This run uses the IHP SG13G2 PDK with a modified .lib file. The gates' delay, capacitance and power values were changed, so the results differ from those of the original IHP SG13G2. The other PDK files (.lef, .gds, wire RC) are unchanged.

**src/rtl/i2s_tx_serializer.sv**
```systemverilog
// I2S transmit end of the audio chain: buffers strobed 16-bit mono samples in a
// small FIFO and streams each one as a Philips I2S frame on both channels.
module i2s_tx_serializer #(
    parameter int CLK_DIV    = 4,
    parameter int FIFO_DEPTH = 4
) (
    input  logic                        clk,
    input  logic                        rst,
    input  logic [15:0]                 sample_in,
    input  logic                        sample_valid,
    output logic                        i2s_bclk,
    output logic                        i2s_lrck,
    output logic                        i2s_sdata,
    output logic [$clog2(FIFO_DEPTH):0] fifo_level,
    output logic                        overflow,
    output logic                        underrun
);
    localparam int AW = $clog2(FIFO_DEPTH);
    localparam int LW = AW + 1;
    localparam int DW = $clog2(CLK_DIV);
    localparam logic [DW-1:0] DIV_LAST  = DW'(CLK_DIV - 1);
    localparam logic [LW-1:0] LEVEL_MAX = LW'(FIFO_DEPTH);

    logic [DW-1:0] div_cnt_r;
    logic [4:0]    bit_cnt_r;
    logic [15:0]   word_r;
    logic [15:0]   mem_r [FIFO_DEPTH];
    logic [AW-1:0] wr_ptr_r;
    logic [AW-1:0] rd_ptr_r;

    logic          div_wrap_s;
    logic          fall_s;
    logic [4:0]    bit_nxt_s;
    logic [3:0]    k_s;
    logic          frame_start_s;
    logic          empty_s;
    logic          full_s;
    logic          pop_s;
    logic          push_s;
    logic          drop_s;
    logic          sdata_nxt_s;

    // Fall-event detection, FIFO push/pop decisions and next serial bit
    always_comb begin
        div_wrap_s    = (div_cnt_r == DIV_LAST);
        fall_s        = div_wrap_s & i2s_bclk;
        bit_nxt_s     = bit_cnt_r + 5'd1;
        k_s           = bit_nxt_s[3:0];
        frame_start_s = fall_s & (bit_nxt_s == 5'd0);
        empty_s       = (fifo_level == '0);
        full_s        = (fifo_level == LEVEL_MAX);
        pop_s         = frame_start_s & ~empty_s;
        push_s        = sample_valid & (~full_s | pop_s);
        drop_s        = sample_valid & full_s & ~pop_s;
        sdata_nxt_s   = 1'b0;
        // Slot 0 of each half-frame carries the LSB of the word current before any pop
        if (k_s == 4'd0) begin
            sdata_nxt_s = word_r[0];
        end else begin
            sdata_nxt_s = word_r[4'd0 - k_s];
        end
    end

    // Clock divider, serial frame state, FIFO pointers/occupancy and status pulses
    always_ff @(posedge clk or posedge rst) begin
        if (rst) begin
            div_cnt_r  <= '0;
            bit_cnt_r  <= 5'd31;
            word_r     <= 16'h0000;
            wr_ptr_r   <= '0;
            rd_ptr_r   <= '0;
            fifo_level <= '0;
            i2s_bclk   <= 1'b0;
            i2s_lrck   <= 1'b1;
            i2s_sdata  <= 1'b0;
            overflow   <= 1'b0;
            underrun   <= 1'b0;
        end else begin
            overflow <= drop_s;
            underrun <= frame_start_s & empty_s;
            if (div_wrap_s) begin
                div_cnt_r <= '0;
                i2s_bclk  <= ~i2s_bclk;
            end else begin
                div_cnt_r <= div_cnt_r + DW'(1);
            end
            if (fall_s) begin
                bit_cnt_r <= bit_nxt_s;
                i2s_lrck  <= bit_nxt_s[4];
                i2s_sdata <= sdata_nxt_s;
            end
            if (frame_start_s) begin
                word_r <= pop_s ? mem_r[rd_ptr_r] : 16'h0000;
            end
            if (pop_s) begin
                rd_ptr_r <= rd_ptr_r + AW'(1);
            end
            if (push_s) begin
                wr_ptr_r <= wr_ptr_r + AW'(1);
            end
            if (push_s && !pop_s) begin
                fifo_level <= fifo_level + LW'(1);
            end else if (pop_s && !push_s) begin
                fifo_level <= fifo_level - LW'(1);
            end
        end
    end

    // Sample storage; contents are meaningless outside the occupied window
    always_ff @(posedge clk) begin
        if (push_s) begin
            mem_r[wr_ptr_r] <= sample_in;
        end
    end
endmodule

```
**config.mk**
```make
export PLATFORM = ihp-sg13g2
export DESIGN_NAME = i2s_tx_serializer
export DESIGN_NICKNAME = d
export VERILOG_FILES = /design/src/rtl/i2s_tx_serializer.sv
export SDC_FILE = /design/constraint.sdc
export NUM_CORES = 1
export LEC_CHECK = 0
export ABC_AREA = 1
export BUFFER_PORTS_ARGS = -buffer_cell sg13g2_buf_4
export CAP_MARGIN = 20
export CORE_MARGIN = 24
export CORE_UTILIZATION = 40
export DETAILED_ROUTE_END_ITERATION = 10
export LIB_FILES = /design/modified/sg13g2_stdcell_typ_1p20V_25C.lib
export PLACE_DENSITY = 0.66
export SLEW_MARGIN = 40
export SYNTH_ARGS = -nofsm -noshare
export SYNTH_HDL_FRONTEND = slang
export SYNTH_SLANG_ARGS = --single-unit
```
**constraint.sdc**
```tcl
create_clock -name clk -period 1.2 [get_ports clk]
set_input_delay 0 -clock clk [delete_from_list [all_inputs] [get_ports clk]]
set_output_delay 0 -clock clk [all_outputs]
set_load 0.02 [all_outputs]
```
**ihp-sg13g2_excerpts/config.mk**
```make
# Excerpt of ihp-sg13g2/config.mk
# A value set with ?= is a default, which the design's own settings replace.
export DONT_USE_CELLS += \
sg13g2_lgcp_1 \
sg13g2_sighold \
sg13g2_slgcp_1 \
sg13g2_dfrbp_2
export IO_PLACER_V ?= Metal2
export IO_PLACER_H ?= Metal3
export CORE_MARGIN ?= 17.5
export PLACE_DENSITY ?= 0.65
export MIN_ROUTING_LAYER    ?= Metal2
export MAX_ROUTING_LAYER    ?= Metal5
```
**ihp-sg13g2_excerpts/tech.lef**
```lef
# Excerpt of ihp-sg13g2/lef/sg13g2_tech.lef
LAYER Metal1
  TYPE ROUTING ;
  DIRECTION HORIZONTAL ;
  PITCH 0.42 ;
  WIDTH 0.16 ;
END Metal1
LAYER Metal2
  TYPE ROUTING ;
  DIRECTION VERTICAL ;
  PITCH 0.48 ;
  WIDTH 0.20 ;
END Metal2
LAYER Metal3
  TYPE ROUTING ;
  DIRECTION HORIZONTAL ;
  PITCH 0.42 ;
  WIDTH 0.20 ;
END Metal3
LAYER Metal4
  TYPE ROUTING ;
  DIRECTION VERTICAL ;
  PITCH 0.48 ;
  WIDTH 0.20 ;
END Metal4
LAYER Metal5
  TYPE ROUTING ;
  DIRECTION HORIZONTAL ;
  PITCH 0.42 ;
  WIDTH 0.20 ;
END Metal5
# Excerpt of ihp-sg13g2/lef/sg13g2_stdcell.lef
SITE CoreSite
  CLASS CORE ;
  SIZE 0.48 BY 3.78 ;
END CoreSite
```
**ihp-sg13g2_excerpts/setRC.tcl**
```tcl
# Excerpt of ihp-sg13g2/setRC.tcl
# Resistance in kohm and capacitance in pF, per um of wire. Final timing uses extracted values instead.
set_layer_rc -layer Metal2 -resistance 2.53519E-03 -capacitance 1.69121E-04
set_layer_rc -layer Metal3 -resistance 1.54329E-03 -capacitance 1.82832E-04
set_layer_rc -layer Metal4 -resistance 6.31424E-04 -capacitance 1.66454E-04
set_layer_rc -layer Metal5 -resistance 6.84051E-04 -capacitance 8.57431E-05
set_wire_rc -signal -resistance 2.07259E-03 -capacitance 1.73072E-04
set_wire_rc -clock -resistance 2.48603E-03 -capacitance 1.44812E-04
```
**ihp-sg13g2_excerpts/modified/cells.lib**
```liberty
/* modified .lib: these are not the original PDK's values */
/* An excerpt, not the whole library; the values are the modified ones that the flow read. It holds,
   for a selection of cell families, the type with the most instances after synthesis. Some cells of
   the worst setup path after layout are included. Some of that path's arcs have their delay table,
   with only the index points near the path's slews and loads. The other tables are samples, cut to
   their first index points. Everything else is left out. */
/* /design/modified/sg13g2_stdcell_typ_1p20V_25C.lib (modified) */
library (sg13g2_stdcell_typ_1p20V_25C) {
  delay_model : table_lookup;
  capacitive_load_unit (1,pf);
  leakage_power_unit : "1pW";
  time_unit : "1ns";
  voltage_unit : "1V";
  nom_voltage : 1.2;
  power_lut_template (POWER_7x7ds1) {
    variable_1 : input_transition_time;
    variable_2 : total_output_net_capacitance;
  }
  lu_table_template (TIMING_DELAY_7x7ds1) {
    variable_1 : input_net_transition;
    variable_2 : total_output_net_capacitance;
  }
  power_lut_template (passive_POWER_7x1ds1) {
    variable_1 : input_transition_time;
  }
  cell (sg13g2_a21o_1) {
    area : 12.7008;
    cell_leakage_power : 77.565;
    pin (X) {
      direction : "output";
      function : "((A1*A2)+B1)";
      timing () {
        related_pin : "A1";
        timing_sense : positive_unate;
        timing_type : combinational;
        cell_rise (TIMING_DELAY_7x7ds1) {
          index_1 ("0.0186, 0.0966");
          index_2 ("0.001, 0.0234, 0.039");
          values ( \
            "0.120345, 0.225675, 0.291255", \
            "0.173798, 0.279314, 0.344862" \
          );
        }
      }
    }
    pin (A1) {
      direction : "input";
      capacitance : 0.0025817;
      rise_capacitance : 0.00257448;
      fall_capacitance : 0.00258893;
    }
    pin (A2) {
      direction : "input";
      capacitance : 0.00266697;
      rise_capacitance : 0.00270882;
      fall_capacitance : 0.00262512;
    }
    pin (B1) {
      direction : "input";
      capacitance : 0.00250005;
      rise_capacitance : 0.00256116;
      fall_capacitance : 0.00243894;
    }
  }
  cell (sg13g2_buf_1) {
    area : 7.2576;
    cell_leakage_power : 86.0473;
    pin (X) {
      direction : "output";
      function : "A";
    }
    pin (A) {
      direction : "input";
      capacitance : 0.00289714;
      rise_capacitance : 0.00293469;
      fall_capacitance : 0.00285958;
    }
  }
  cell (sg13g2_buf_8) {
    area : 23.5872;
    pin (X) {
      direction : "output";
      function : "A";
      timing () {
        related_pin : "A";
        timing_sense : positive_unate;
        timing_type : combinational;
        cell_fall (TIMING_DELAY_7x7ds1) {
          index_1 ("0.174, 0.3294");
          index_2 ("0.001, 0.1872, 0.312");
          values ( \
            "0.181159, 0.281088, 0.332988", \
            "0.232977, 0.339995, 0.391981" \
          );
        }
      }
    }
    pin (A) {
      direction : "input";
      capacitance : 0.0109642;
      rise_capacitance : 0.0111473;
      fall_capacitance : 0.0107811;
    }
  }
  cell (sg13g2_dfrbpq_1) {
    area : 48.9888;
    cell_leakage_power : 484.99;
    pin (Q) {
      direction : "output";
      function : "IQ";
    }
    pin (CLK) {
      direction : "input";
      capacitance : 0.00299125;
      rise_capacitance : 0.0032069;
      fall_capacitance : 0.00273967;
      internal_power () {
        rise_power (passive_POWER_7x1ds1) {
          index_1 ("0.0186, 0.0966");
          values ( \
            "0.00961072, 0.00927463" \
          );
        }
      }
    }
    pin (D) {
      direction : "input";
      capacitance : 0.00153319;
      rise_capacitance : 0.00152229;
      fall_capacitance : 0.0015441;
    }
    pin (RESET_B) {
      direction : "input";
      capacitance : 0.00549359;
      rise_capacitance : 0.00550432;
      fall_capacitance : 0.00548465;
    }
    ff (IQ,IQN) {
      clear : "RESET_B'";
      clocked_on : "CLK";
      next_state : "D";
    }
  }
  cell (sg13g2_dfrbpq_2) {
    area : 50.8032;
    pin (Q) {
      direction : "output";
      function : "IQ";
      timing () {
        related_pin : "CLK";
        timing_sense : non_unate;
        timing_type : rising_edge;
        cell_fall (TIMING_DELAY_7x7ds1) {
          index_1 ("0.0186, 0.0966");
          index_2 ("0.001, 0.0468");
          values ( \
            "0.150116, 0.206252", \
            "0.183936, 0.240007" \
          );
        }
      }
    }
    pin (CLK) {
      direction : "input";
      capacitance : 0.00300138;
      rise_capacitance : 0.0032174;
      fall_capacitance : 0.00274937;
    }
    pin (D) {
      direction : "input";
      capacitance : 0.00153714;
      rise_capacitance : 0.0015264;
      fall_capacitance : 0.0015479;
    }
    pin (RESET_B) {
      direction : "input";
      capacitance : 0.00554118;
      rise_capacitance : 0.00555237;
      fall_capacitance : 0.00553186;
    }
    ff (IQ,IQN) {
      clear : "RESET_B'";
      clocked_on : "CLK";
      next_state : "D";
    }
  }
  cell (sg13g2_inv_1) {
    area : 5.4432;
    cell_leakage_power : 37.8019;
    pin (Y) {
      direction : "output";
      function : "!(A)";
    }
    pin (A) {
      direction : "input";
      capacitance : 0.00240866;
      rise_capacitance : 0.00245213;
      fall_capacitance : 0.0023652;
    }
  }
  cell (sg13g2_inv_4) {
    area : 10.8864;
    pin (Y) {
      direction : "output";
      function : "!(A)";
      timing () {
        related_pin : "A";
        timing_sense : negative_unate;
        timing_type : combinational;
        cell_rise (TIMING_DELAY_7x7ds1) {
          index_1 ("0.0186, 0.0966");
          index_2 ("0.001, 0.0936");
          values ( \
            "0.0158745, 0.0801891", \
            "0.0295127, 0.120483" \
          );
        }
      }
    }
    pin (A) {
      direction : "input";
      capacitance : 0.00942572;
      rise_capacitance : 0.00959473;
      fall_capacitance : 0.00925663;
    }
  }
  cell (sg13g2_nand2_1) {
    area : 7.2576;
    cell_leakage_power : 63.3716;
    pin (Y) {
      direction : "output";
      function : "!(A*B)";
      internal_power () {
        related_pin : "B";
        rise_power (POWER_7x7ds1) {
          index_1 ("0.0186, 0.0966");
          index_2 ("0.001, 0.0234");
          values ( \
            "0.00132352, 0.00142363", \
            "0.00122002, 0.00133127" \
          );
        }
      }
    }
    pin (A) {
      direction : "input";
      capacitance : 0.00334768;
      rise_capacitance : 0.00339606;
      fall_capacitance : 0.0032993;
    }
    pin (B) {
      direction : "input";
      capacitance : 0.00345462;
      rise_capacitance : 0.00359139;
      fall_capacitance : 0.00331783;
    }
  }
  cell (sg13g2_nand2_2) {
    area : 10.8864;
    pin (Y) {
      direction : "output";
      function : "!(A*B)";
      timing () {
        related_pin : "A";
        timing_sense : negative_unate;
        timing_type : combinational;
        cell_rise (TIMING_DELAY_7x7ds1) {
          index_1 ("0.0966, 0.174, 0.3294");
          index_2 ("0.001, 0.0468");
          values ( \
            "0.0354644, 0.11771", \
            "0.0436107, 0.148296", \
            "0.0533769, 0.195968" \
          );
        }
      }
    }
    pin (A) {
      direction : "input";
      capacitance : 0.00648628;
      rise_capacitance : 0.0065937;
      fall_capacitance : 0.00637887;
    }
    pin (B) {
      direction : "input";
      capacitance : 0.00662723;
      rise_capacitance : 0.00690468;
      fall_capacitance : 0.00634978;
    }
  }
  cell (sg13g2_nor2_1) {
    area : 7.2576;
    cell_leakage_power : 50.5833;
    pin (Y) {
      direction : "output";
      function : "!(A+B)";
    }
    pin (A) {
      direction : "input";
      capacitance : 0.0035576;
      rise_capacitance : 0.00352425;
      fall_capacitance : 0.00359094;
    }
    pin (B) {
      direction : "input";
      capacitance : 0.0034153;
      rise_capacitance : 0.00350154;
      fall_capacitance : 0.00332905;
    }
  }
  cell (sg13g2_nor3_2) {
    area : 16.3296;
    pin (Y) {
      direction : "output";
      function : "!(A+B+C)";
      timing () {
        related_pin : "A";
        timing_sense : negative_unate;
        timing_type : combinational;
        cell_rise (TIMING_DELAY_7x7ds1) {
          index_1 ("0.0186, 0.0966");
          index_2 ("0.001, 0.0468");
          values ( \
            "0.0635366, 0.249807", \
            "0.0863503, 0.274703" \
          );
        }
      }
    }
    pin (A) {
      direction : "input";
      capacitance : 0.00673884;
      rise_capacitance : 0.00666187;
      fall_capacitance : 0.0068158;
    }
    pin (B) {
      direction : "input";
      capacitance : 0.00672961;
      rise_capacitance : 0.00672768;
      fall_capacitance : 0.00673152;
    }
    pin (C) {
      direction : "input";
      capacitance : 0.00651906;
      rise_capacitance : 0.00671949;
      fall_capacitance : 0.00631863;
    }
  }
  cell (sg13g2_o21ai_1) {
    area : 9.072;
    cell_leakage_power : 107.644;
    pin (Y) {
      direction : "output";
      function : "!((A1+A2)*B1)";
      timing () {
        related_pin : "A2";
        timing_sense : negative_unate;
        timing_type : combinational;
        cell_rise (TIMING_DELAY_7x7ds1) {
          index_1 ("0.0186, 0.0966");
          index_2 ("0.001, 0.0234, 0.039");
          values ( \
            "0.0771986, 0.2856, 0.427332", \
            "0.116025, 0.332629, 0.474825" \
          );
        }
      }
      internal_power () {
        related_pin : "B1";
        rise_power (POWER_7x7ds1) {
          index_1 ("0.0186, 0.0966, 0.174");
          index_2 ("0.001, 0.0234");
          values ( \
            "0.00132913, 0.00173218", \
            "0.00120876, 0.00154695", \
            "0.00132513, 0.00143342" \
          );
        }
      }
    }
    pin (A1) {
      direction : "input";
      capacitance : 0.00367499;
      rise_capacitance : 0.00377596;
      fall_capacitance : 0.00357402;
    }
    pin (A2) {
      direction : "input";
      capacitance : 0.00364125;
      rise_capacitance : 0.00384502;
      fall_capacitance : 0.00343749;
    }
    pin (B1) {
      direction : "input";
      capacitance : 0.0034985;
      rise_capacitance : 0.00359659;
      fall_capacitance : 0.00340041;
    }
  }
  cell (sg13g2_tiehi) {
    area : 7.2576;
    cell_leakage_power : 34.8397;
    pin (L_HI) {
      direction : "output";
      function : "1";
    }
  }
  cell (sg13g2_xnor2_1) {
    area : 14.5152;
    cell_leakage_power : 124.651;
    pin (Y) {
      direction : "output";
      function : "!(A^B)";
      timing () {
        related_pin : "A";
        timing_sense : non_unate;
        timing_type : combinational;
        cell_rise (TIMING_DELAY_7x7ds1) {
          index_1 ("0.0186, 0.0966");
          index_2 ("0.001, 0.0234");
          values ( \
            "0.0712589, 0.244204", \
            "0.107339, 0.286344" \
          );
        }
      }
    }
    pin (A) {
      direction : "input";
      capacitance : 0.00668993;
      rise_capacitance : 0.00672943;
      fall_capacitance : 0.00665043;
    }
    pin (B) {
      direction : "input";
      capacitance : 0.00605509;
      rise_capacitance : 0.00608044;
      fall_capacitance : 0.00602974;
    }
  }
}
```
# results with the modified .lib
---- Word level (Yosys, flattened, before mapping) ----
Memories as Yosys holds them, arrays and structs flattened.
Cells that the tools add are included.
word-level totals
  register bits after elaboration ......... 35
  RAM bits ................................ 64
  input port bits ......................... 19
  logic and storage cells ................. 51
  memories kept ........................... 1
operators by class
  add/subtract/negate cells ............... 7
  magnitude comparators ................... 1
  equal/unequal tests ..................... 2
  multiplexer cells ....................... 9
  bitwise operators ....................... 12
  reductions and logical operators ........ 8
memories
  memory  words  bits a word  read ports  clocked after memory_dff  write ports  line  RTL
  mem_r   4      16           1           0                         1            27    logic [15:0] mem_r [FIFO_DEPTH];
operator list
  operator                                                                       number
  16-bit 2-to-1 mux                                                              1
  1-bit AND                                                                      7
  2-bit by 1-bit adder with 2-bit output (second input constant)                 3
  3-bit 2-to-1 mux                                                               2
  5-bit by 1-bit adder with 5-bit output (second input constant)                 1
  5-bit logical NOT                                                              1
  4-bit by 5-bit less-than comparator with 1-bit output (second input constant)  1
  1-bit binary-select mux with 4-bit select                                      1
  4-bit logical NOT                                                              1
  1-bit 2-to-1 mux                                                               4
  1-bit NOT                                                                      4
  1-bit by 4-bit subtractor with 4-bit output (first input constant)             1
  3-bit by 1-bit adder with 3-bit output (second input constant)                 1
  3-bit equality test (second input constant)                                    1
  3-bit logical NOT                                                              1
  3-bit by 1-bit subtractor with 3-bit output (second input constant)            1
  2-bit equality test (second input constant)                                    1
  1-bit logical AND                                                              2
  1-bit logical NOT                                                              2
  2-bit 2-to-1 mux                                                               1
  2-bit nonzero test                                                             1
  1-bit bitwise OR                                                               1

---- Depth between registers and ports, before layout ----
  depth after elaboration ................. 10
  mapped depth ............................ 12
  mapped depth without buffers ............ 11

---- Worst setup path before layout ----
OpenSTA, ideal clock, no wires.
  path type ............................... reg2reg
  start point ............................. reg i2s_bclk
  end point ............................... mem mem_r[3][10]
  library setup time ...................... 107 ps
  arrival time ............................ 1,151 ps
  data required time ...................... 1,093 ps
  setup slack ............................. -58 ps
  cell stages (with the launch flop) ...... 12
  path buffers ............................ 1
  period minus slack after synthesis ...... 1,258 ps
  path through ............................ dfrbpq_1 -> nor2b_2 -> nand3_1 -> nand2_2 -> nand2_2 -> inv_2 -> nand2_2 -> nor2_2 -> inv_4 -> buf_4 -> nand2_1 -> nand2_1
between the ends
  word-level cells in the longest chain between the ends .. 7
ends and longest elaborated chain
  element                                 line  RTL
  start: declaration                      11    output logic i2s_bclk,
  start signal: assignment                83    i2s_bclk <= ~i2s_bclk;
  1-bit AND                               46    fall_s = div_wrap_s & i2s_bclk;
  1-bit AND                               49    frame_start_s = fall_s & (bit_nxt_s == 5'd0);
  1-bit AND                               52    pop_s = frame_start_s & ~empty_s;
  1-bit bitwise OR                        53    push_s = sample_valid & (~full_s | pop_s);
  1-bit AND                               53
  1-bit 2-to-1 mux                        111   if (push_s) begin
  1-bit 2-to-1 mux (implied by the code)  112   mem_r[wr_ptr_r] <= sample_in;
  end: declaration                        27
Every way passes these cells.

---- Worst setup path in the final report ----
  start point ............................. reg bit_cnt_r[0]
  end point ............................... mem mem_r[0][3]
between the ends
  word-level cells in the longest chain between the ends .. 8
ends and longest elaborated chain
  element                                 line  RTL
  start: declaration                      25    logic [4:0] bit_cnt_r;
  start signal: assignment                88    bit_cnt_r <= bit_nxt_s;
  5-bit by 1-bit adder with 5-bit output  47    bit_nxt_s = bit_cnt_r + 5'd1;
  5-bit logical NOT                       49
  1-bit AND                               49
  1-bit AND                               52
  1-bit bitwise OR                        53
  1-bit AND                               53
  1-bit 2-to-1 mux                        111
  1-bit 2-to-1 mux (implied by the code)  112
Every way passes these cells.

---- Cells and area after synthesis, for the excerpt's cell types ----
cells by type
  cell type         number  area of all instances (µm²)
  nand2_1           249     1,807.1
  dfrbpq_1          98      4,800.9
  o21ai_1           50      453.6
  inv_1             31      168.7
  nor2_1            14      101.6
  buf_1             12      87.1
  xnor2_1           4       58.1
  inv_4             3       32.7
  nand2_2           3       32.7
  buf_8             2       47.2
  nor3_2            2       32.7
  a21o_1            1       12.7
  tiehi             1       7.3
  other types (11)  84      818.3
  total             554     8,460.5

---- Slew, load and delay along the final worst setup path ----
Extracted parasitics: loads include the wires, and delays are computed at the effective capacitance, not at the whole load.
start of the path
  path type ............................... reg2reg
  clock arrival at the launching flip-flop .. 0.5178 ns
arc by arc
  cell type  pins      transitions   wire delay to the input (ns)  input slew (ns)  output load (pF)  arc delay (ns)
  dfrbpq_2   CLK -> Q  rise -> fall  0.0000                        0.0525           0.0104            0.1762
  nor3_2     A -> Y    fall -> rise  0.0000                        0.0266           0.0107            0.1052
  nand3_1    A -> Y    rise -> fall  0.0002                        0.0926           0.0124            0.1299
  nand2_2    A -> Y    fall -> rise  0.0002                        0.1172           0.0192            0.0726
  nand2_2    A -> Y    rise -> fall  0.0003                        0.0585           0.0243            0.0863
  inv_4      A -> Y    fall -> rise  0.0003                        0.0789           0.0218            0.0454
  nand2_2    A -> Y    rise -> fall  0.0004                        0.0366           0.0870            0.2023
  buf_8      A -> X    fall -> fall  0.0023                        0.2382           0.0175            0.2117
  o21ai_1    A2 -> Y   fall -> rise  0.0002                        0.0458           0.0084            0.1608
end of the path
  arrival time ............................ 1.7122 ns
  data required time ...................... 1.5757 ns
  setup slack ............................. -0.1365 ns

# results with the modified .lib
==> flow_summary.json <==
{
  "route.vias.total": 3866,
  "violated_checks": "hold timing, fanout limit, setup timing",
  "setup.worst_path.start_class": "flop",
  "sum_of_buffers_and_inverters_on_the_critical_path": 2,
  "wp_data_required_ns": 1.58,
  "first_global_vias": 4124,
  "gr-total-overflow": 0,
  "post-synth-top-area-fraction_pct": 56.7,
  "hold_crit_start": "sample_in[0]",
  "timing.hold.worst_path_depth": 3,
  "regToRegSetupSlack_ns": -0.14,
  "critical_path_peak_fanout": 6,
  "cts_tree": "done",
  "post-route-drc-count": 0,
  "synthTopCellsByCount": "249 x nand2_1, 98 x dfrbpq_1, 50 x o21ai_1",
  "slew_violations": 0,
  "final.hold.worst_slack_ns": -0.309,
  "most_used_cell_along_the_critical_path": "nand2_2",
  "fin_crit_sh_pct": 111,
  "synthFlopType": "dfrbpq_1",
  "critical_path_class": "flop to flop",
  "drt_pre_antenna_iters": 4,
  "worst_r2r_dst": "mem_r[0][3]$_DFFE_PP_",
  "status": "finished, violations left",
  "global_route.usage.total_pct": 5.78,
  "initial_core_util_pct": 41.7,
  "synthesis.yosys.warnings": 1,
  "synthCells": 554,
  "highest_achievable_clock_rate_mhz": 748,
  "numCtsBuffers": 17,
  "finalWeightedCongestion": 0.454,
  "critical_path.cell_chain": "nor3_2, nand3_1, nand2_2, nand2_2, inv_4, nand2_2, buf_8, o21ai_1",
  "setup_ws_ns": -0.136,
  "grt_max_degree": 17,
  "die_area_um2": 37400,
  "fp-row-count": 37,
  "drt_iter0_markers": 197,
  "synth.largest_area_cell": "dfrbpq_1",
  "whs_endpoint": "mem_r[2][0]$_DFFE_PP_",
  "period_minus_slack_ns": 1.34,
  "fanout_violations": 1,
  "clock_skew_ns": 0.00918,
  "share_of_cells_above_drive_strength_1_pct": 25.5,
  "power_density_nw_per_um2": 922,
  "clk_root_buffer_cell": "buf_8",
  "synthesis.area_per_instance_um2": 15.3,
  "post-dp-hpwl_mm": 11.3,
  "input_output_buffers": 26,
  "place_ws_ns": -0.299,
  "timing.rr.start": "bit_cnt_r[0]$_DFFE_PP1P_",
  "cp_top_family": "simple AND/OR/NAND/NOR gates",
  "die_y_um": 193,
  "clk_transition_reported_paths_ns": 0.05,
  "synth_seq_area_share_pct": 56.7,
  "clock_tree.buffer_depth": 2,
  "timing.critical_path.slowest_cell_delay_ns": 0.21,
  "static-leakage-power_nw": 414,
  "timing_hold_violations_final": 4,
  "finish.net_count": 751,
  "post_cts_hold_buffer_count": 17,
  "timing.critical_path.to_type": "flop",
  "cap_violations": 0,
  "critPathArrivalTime_ns": 1.71,
  "dominant_cell_by_count_in_the_synthesized_netlist": "nand2_1",
  "floorplan.core_area_um2": 20300,
  "clkLatencyLatePin_ns": 0.52,
  "setup_violations": 71,
  "route.antenna.remaining_nets": 0,
  "r2r.worst_path.cells": 8,
  "antenna_cells": 0,
  "number_of_antenna_violations_at_the_first_check_in_global_routing": 0,
  "wl_mm": 15.3,
  "combined_area_of_all_synthesized_cells_um2": 8460,
  "ys_seq_elements": 98,
  "transition_time_at_the_pin_with_the_least_slew_margin_ns": 0.343,
  "path_category_of_the_worst_min_delay_check": "input port to flop",
  "synth_area_leaders": "dfrbpq_1 57%, nand2_1 21%, o21ai_1 5.4%, nand3_1 4.9%, inv_1 2.0%",
  "areaGrowthSynthToFinish_pct": 39.5,
  "clock_sink_count": 98,
  "unique_masters_post_synth": 24,
  "ir_worst_vdd_mv": 20.5,
  "critPathSlowestCell": "buf_8",
  "wire_length_of_the_first_global_routing_pass_mm": 24.9,
  "grt_setup_unrepaired": "true",
  "via_per_inst": 5.20,
  "wl_per_cell_um": 20.6,
  "slew_headroom_pct": 86.3,
  "n_tap_cell": 0,
  "ioPinCount": 27,
  "cts_max_level": 4,
  "fp.dieW_um": 193
}
-- placed cells by master, fill, tap and decap left out, types with 7 or more instances in the layout --
| cell type | n |
|---|---|
| buf_1 | 34 |
| buf_16 | 26 |
| buf_2 | 25 |
| buf_4 | 29 |
| buf_8 | 22 |
| dfrbpq_1 | 93 |
| dlygate4sd3_1 | 17 |
| inv_1 | 30 |
| nand2_1 | 181 |
| nand2_2 | 71 |
| nand2b_1 | 8 |
| nand3_1 | 46 |
| nor2_1 | 13 |
| nor2b_1 | 7 |
| o21ai_1 | 50 |
| tiehi | 64 |
-- logic make-up after synthesis --
| kind of cell | Yosys count | synth area share, % |
|---|---|---|
| AND/OR/NAND/NOR | 338 | 31.0 |
| XOR/XNOR | 5 | 0.858 |
| flip-flops | 98 | 56.7 |
| other | 1 | 0.0858 |
| buffers and inverters | 61 | 5.79 |
| AO/OA/AOI/OAI | 51 | 5.51 |
-- per-layer routing --
layer | vias to the layer above | global-route usage [%] | wire, um
Metal1 | 2133 | - | -
Metal2 | 1675 | 14.1 | 8310
Metal3 | 58 | 9.51 | 6780
Metal4 | 0 | 0 | 238
Metal5 | - | 0 | 0
-- through the flow --
stage / cell area, um2 / TNS, ns / util (%) / power [mW] / instances
floorplan: 8940 / -0.862 / - / 7.12 / 617
global placement: 9770 / -2.94 / 48.2 / 7.78 / 686
detailed placement: 9780 / -5.90 / 48.2 / 7.88 / 687
CTS: 11500 / -4.32 / 57.0 / 10.8 / 743
global route: 11800 / -15.43 / 58.2 / 11.5 / 744
finish: 11800 / -5.01 / 58.2 / 10.9 / 744
-- power breakdown --
group	switching [mW]	internal (mW)
clock network	1.11	1.32
logic	1.54	1.01
registers	0.540	5.35
-- worst min-delay path: cells and delay by family --
kind                   cells  cell delay (ns)
buffers and inverters      1             0.09
and+or+nand+nor            2             0.09
-- repair_timing --
| item | 4_1_cts | 5_1_grt |
|---|---|---|
| setup endpoints to repair | 77 | 88 |
| setup buffers | 9 | 2 |
| resized for setup | 78 | 48 |
| pin swaps | 7 | 3 |
| endpoints found under the hold margin | 75 | 4 |
-- cell type report --
class	instances	area (um2)
clock buffer	31	876
fill	1065	8470
sequential	98	4810
timing repair buffer	122	1990
tie	64	464
multi-input combinational	394	3420
inverter	35	238
-- flip-flops by register name, indices dropped and copies added (netlist names), 2 cells and up --
name / cells
word_r: 16
fifo_level: 3
rd_ptr_r: 2
div_cnt_r: 2
mem_r: 64
wr_ptr_r: 2
bit_cnt_r: 4
-- worst max-delay path by stage --
stage | startpoint | endpoint | cells past startpoint
after floorplan | bit_cnt_r[1]$_DFFE_PP1P_ | mem_r[3][10]$_DFFE_PP_ | 12
after detailed placement | div_cnt_r[0]$_DFF_PP0_ | mem_r[1][0]$_DFFE_PP_ | 9
final | bit_cnt_r[0]$_DFFE_PP1P_ | mem_r[0][3]$_DFFE_PP_ | 8
after CTS | bit_cnt_r[0]$_DFFE_PP1P_ | mem_r[1][0]$_DFFE_PP_ | 8
after global placement | div_cnt_r[1]$_DFF_PP0_ | mem_r[0][3]$_DFFE_PP_ | 9
after global routing | bit_cnt_r[2]$_DFFE_PP1P_ | mem_r[0][3]$_DFFE_PP_ | 8
No activity file was read; power rests on OpenSTA's default activity.
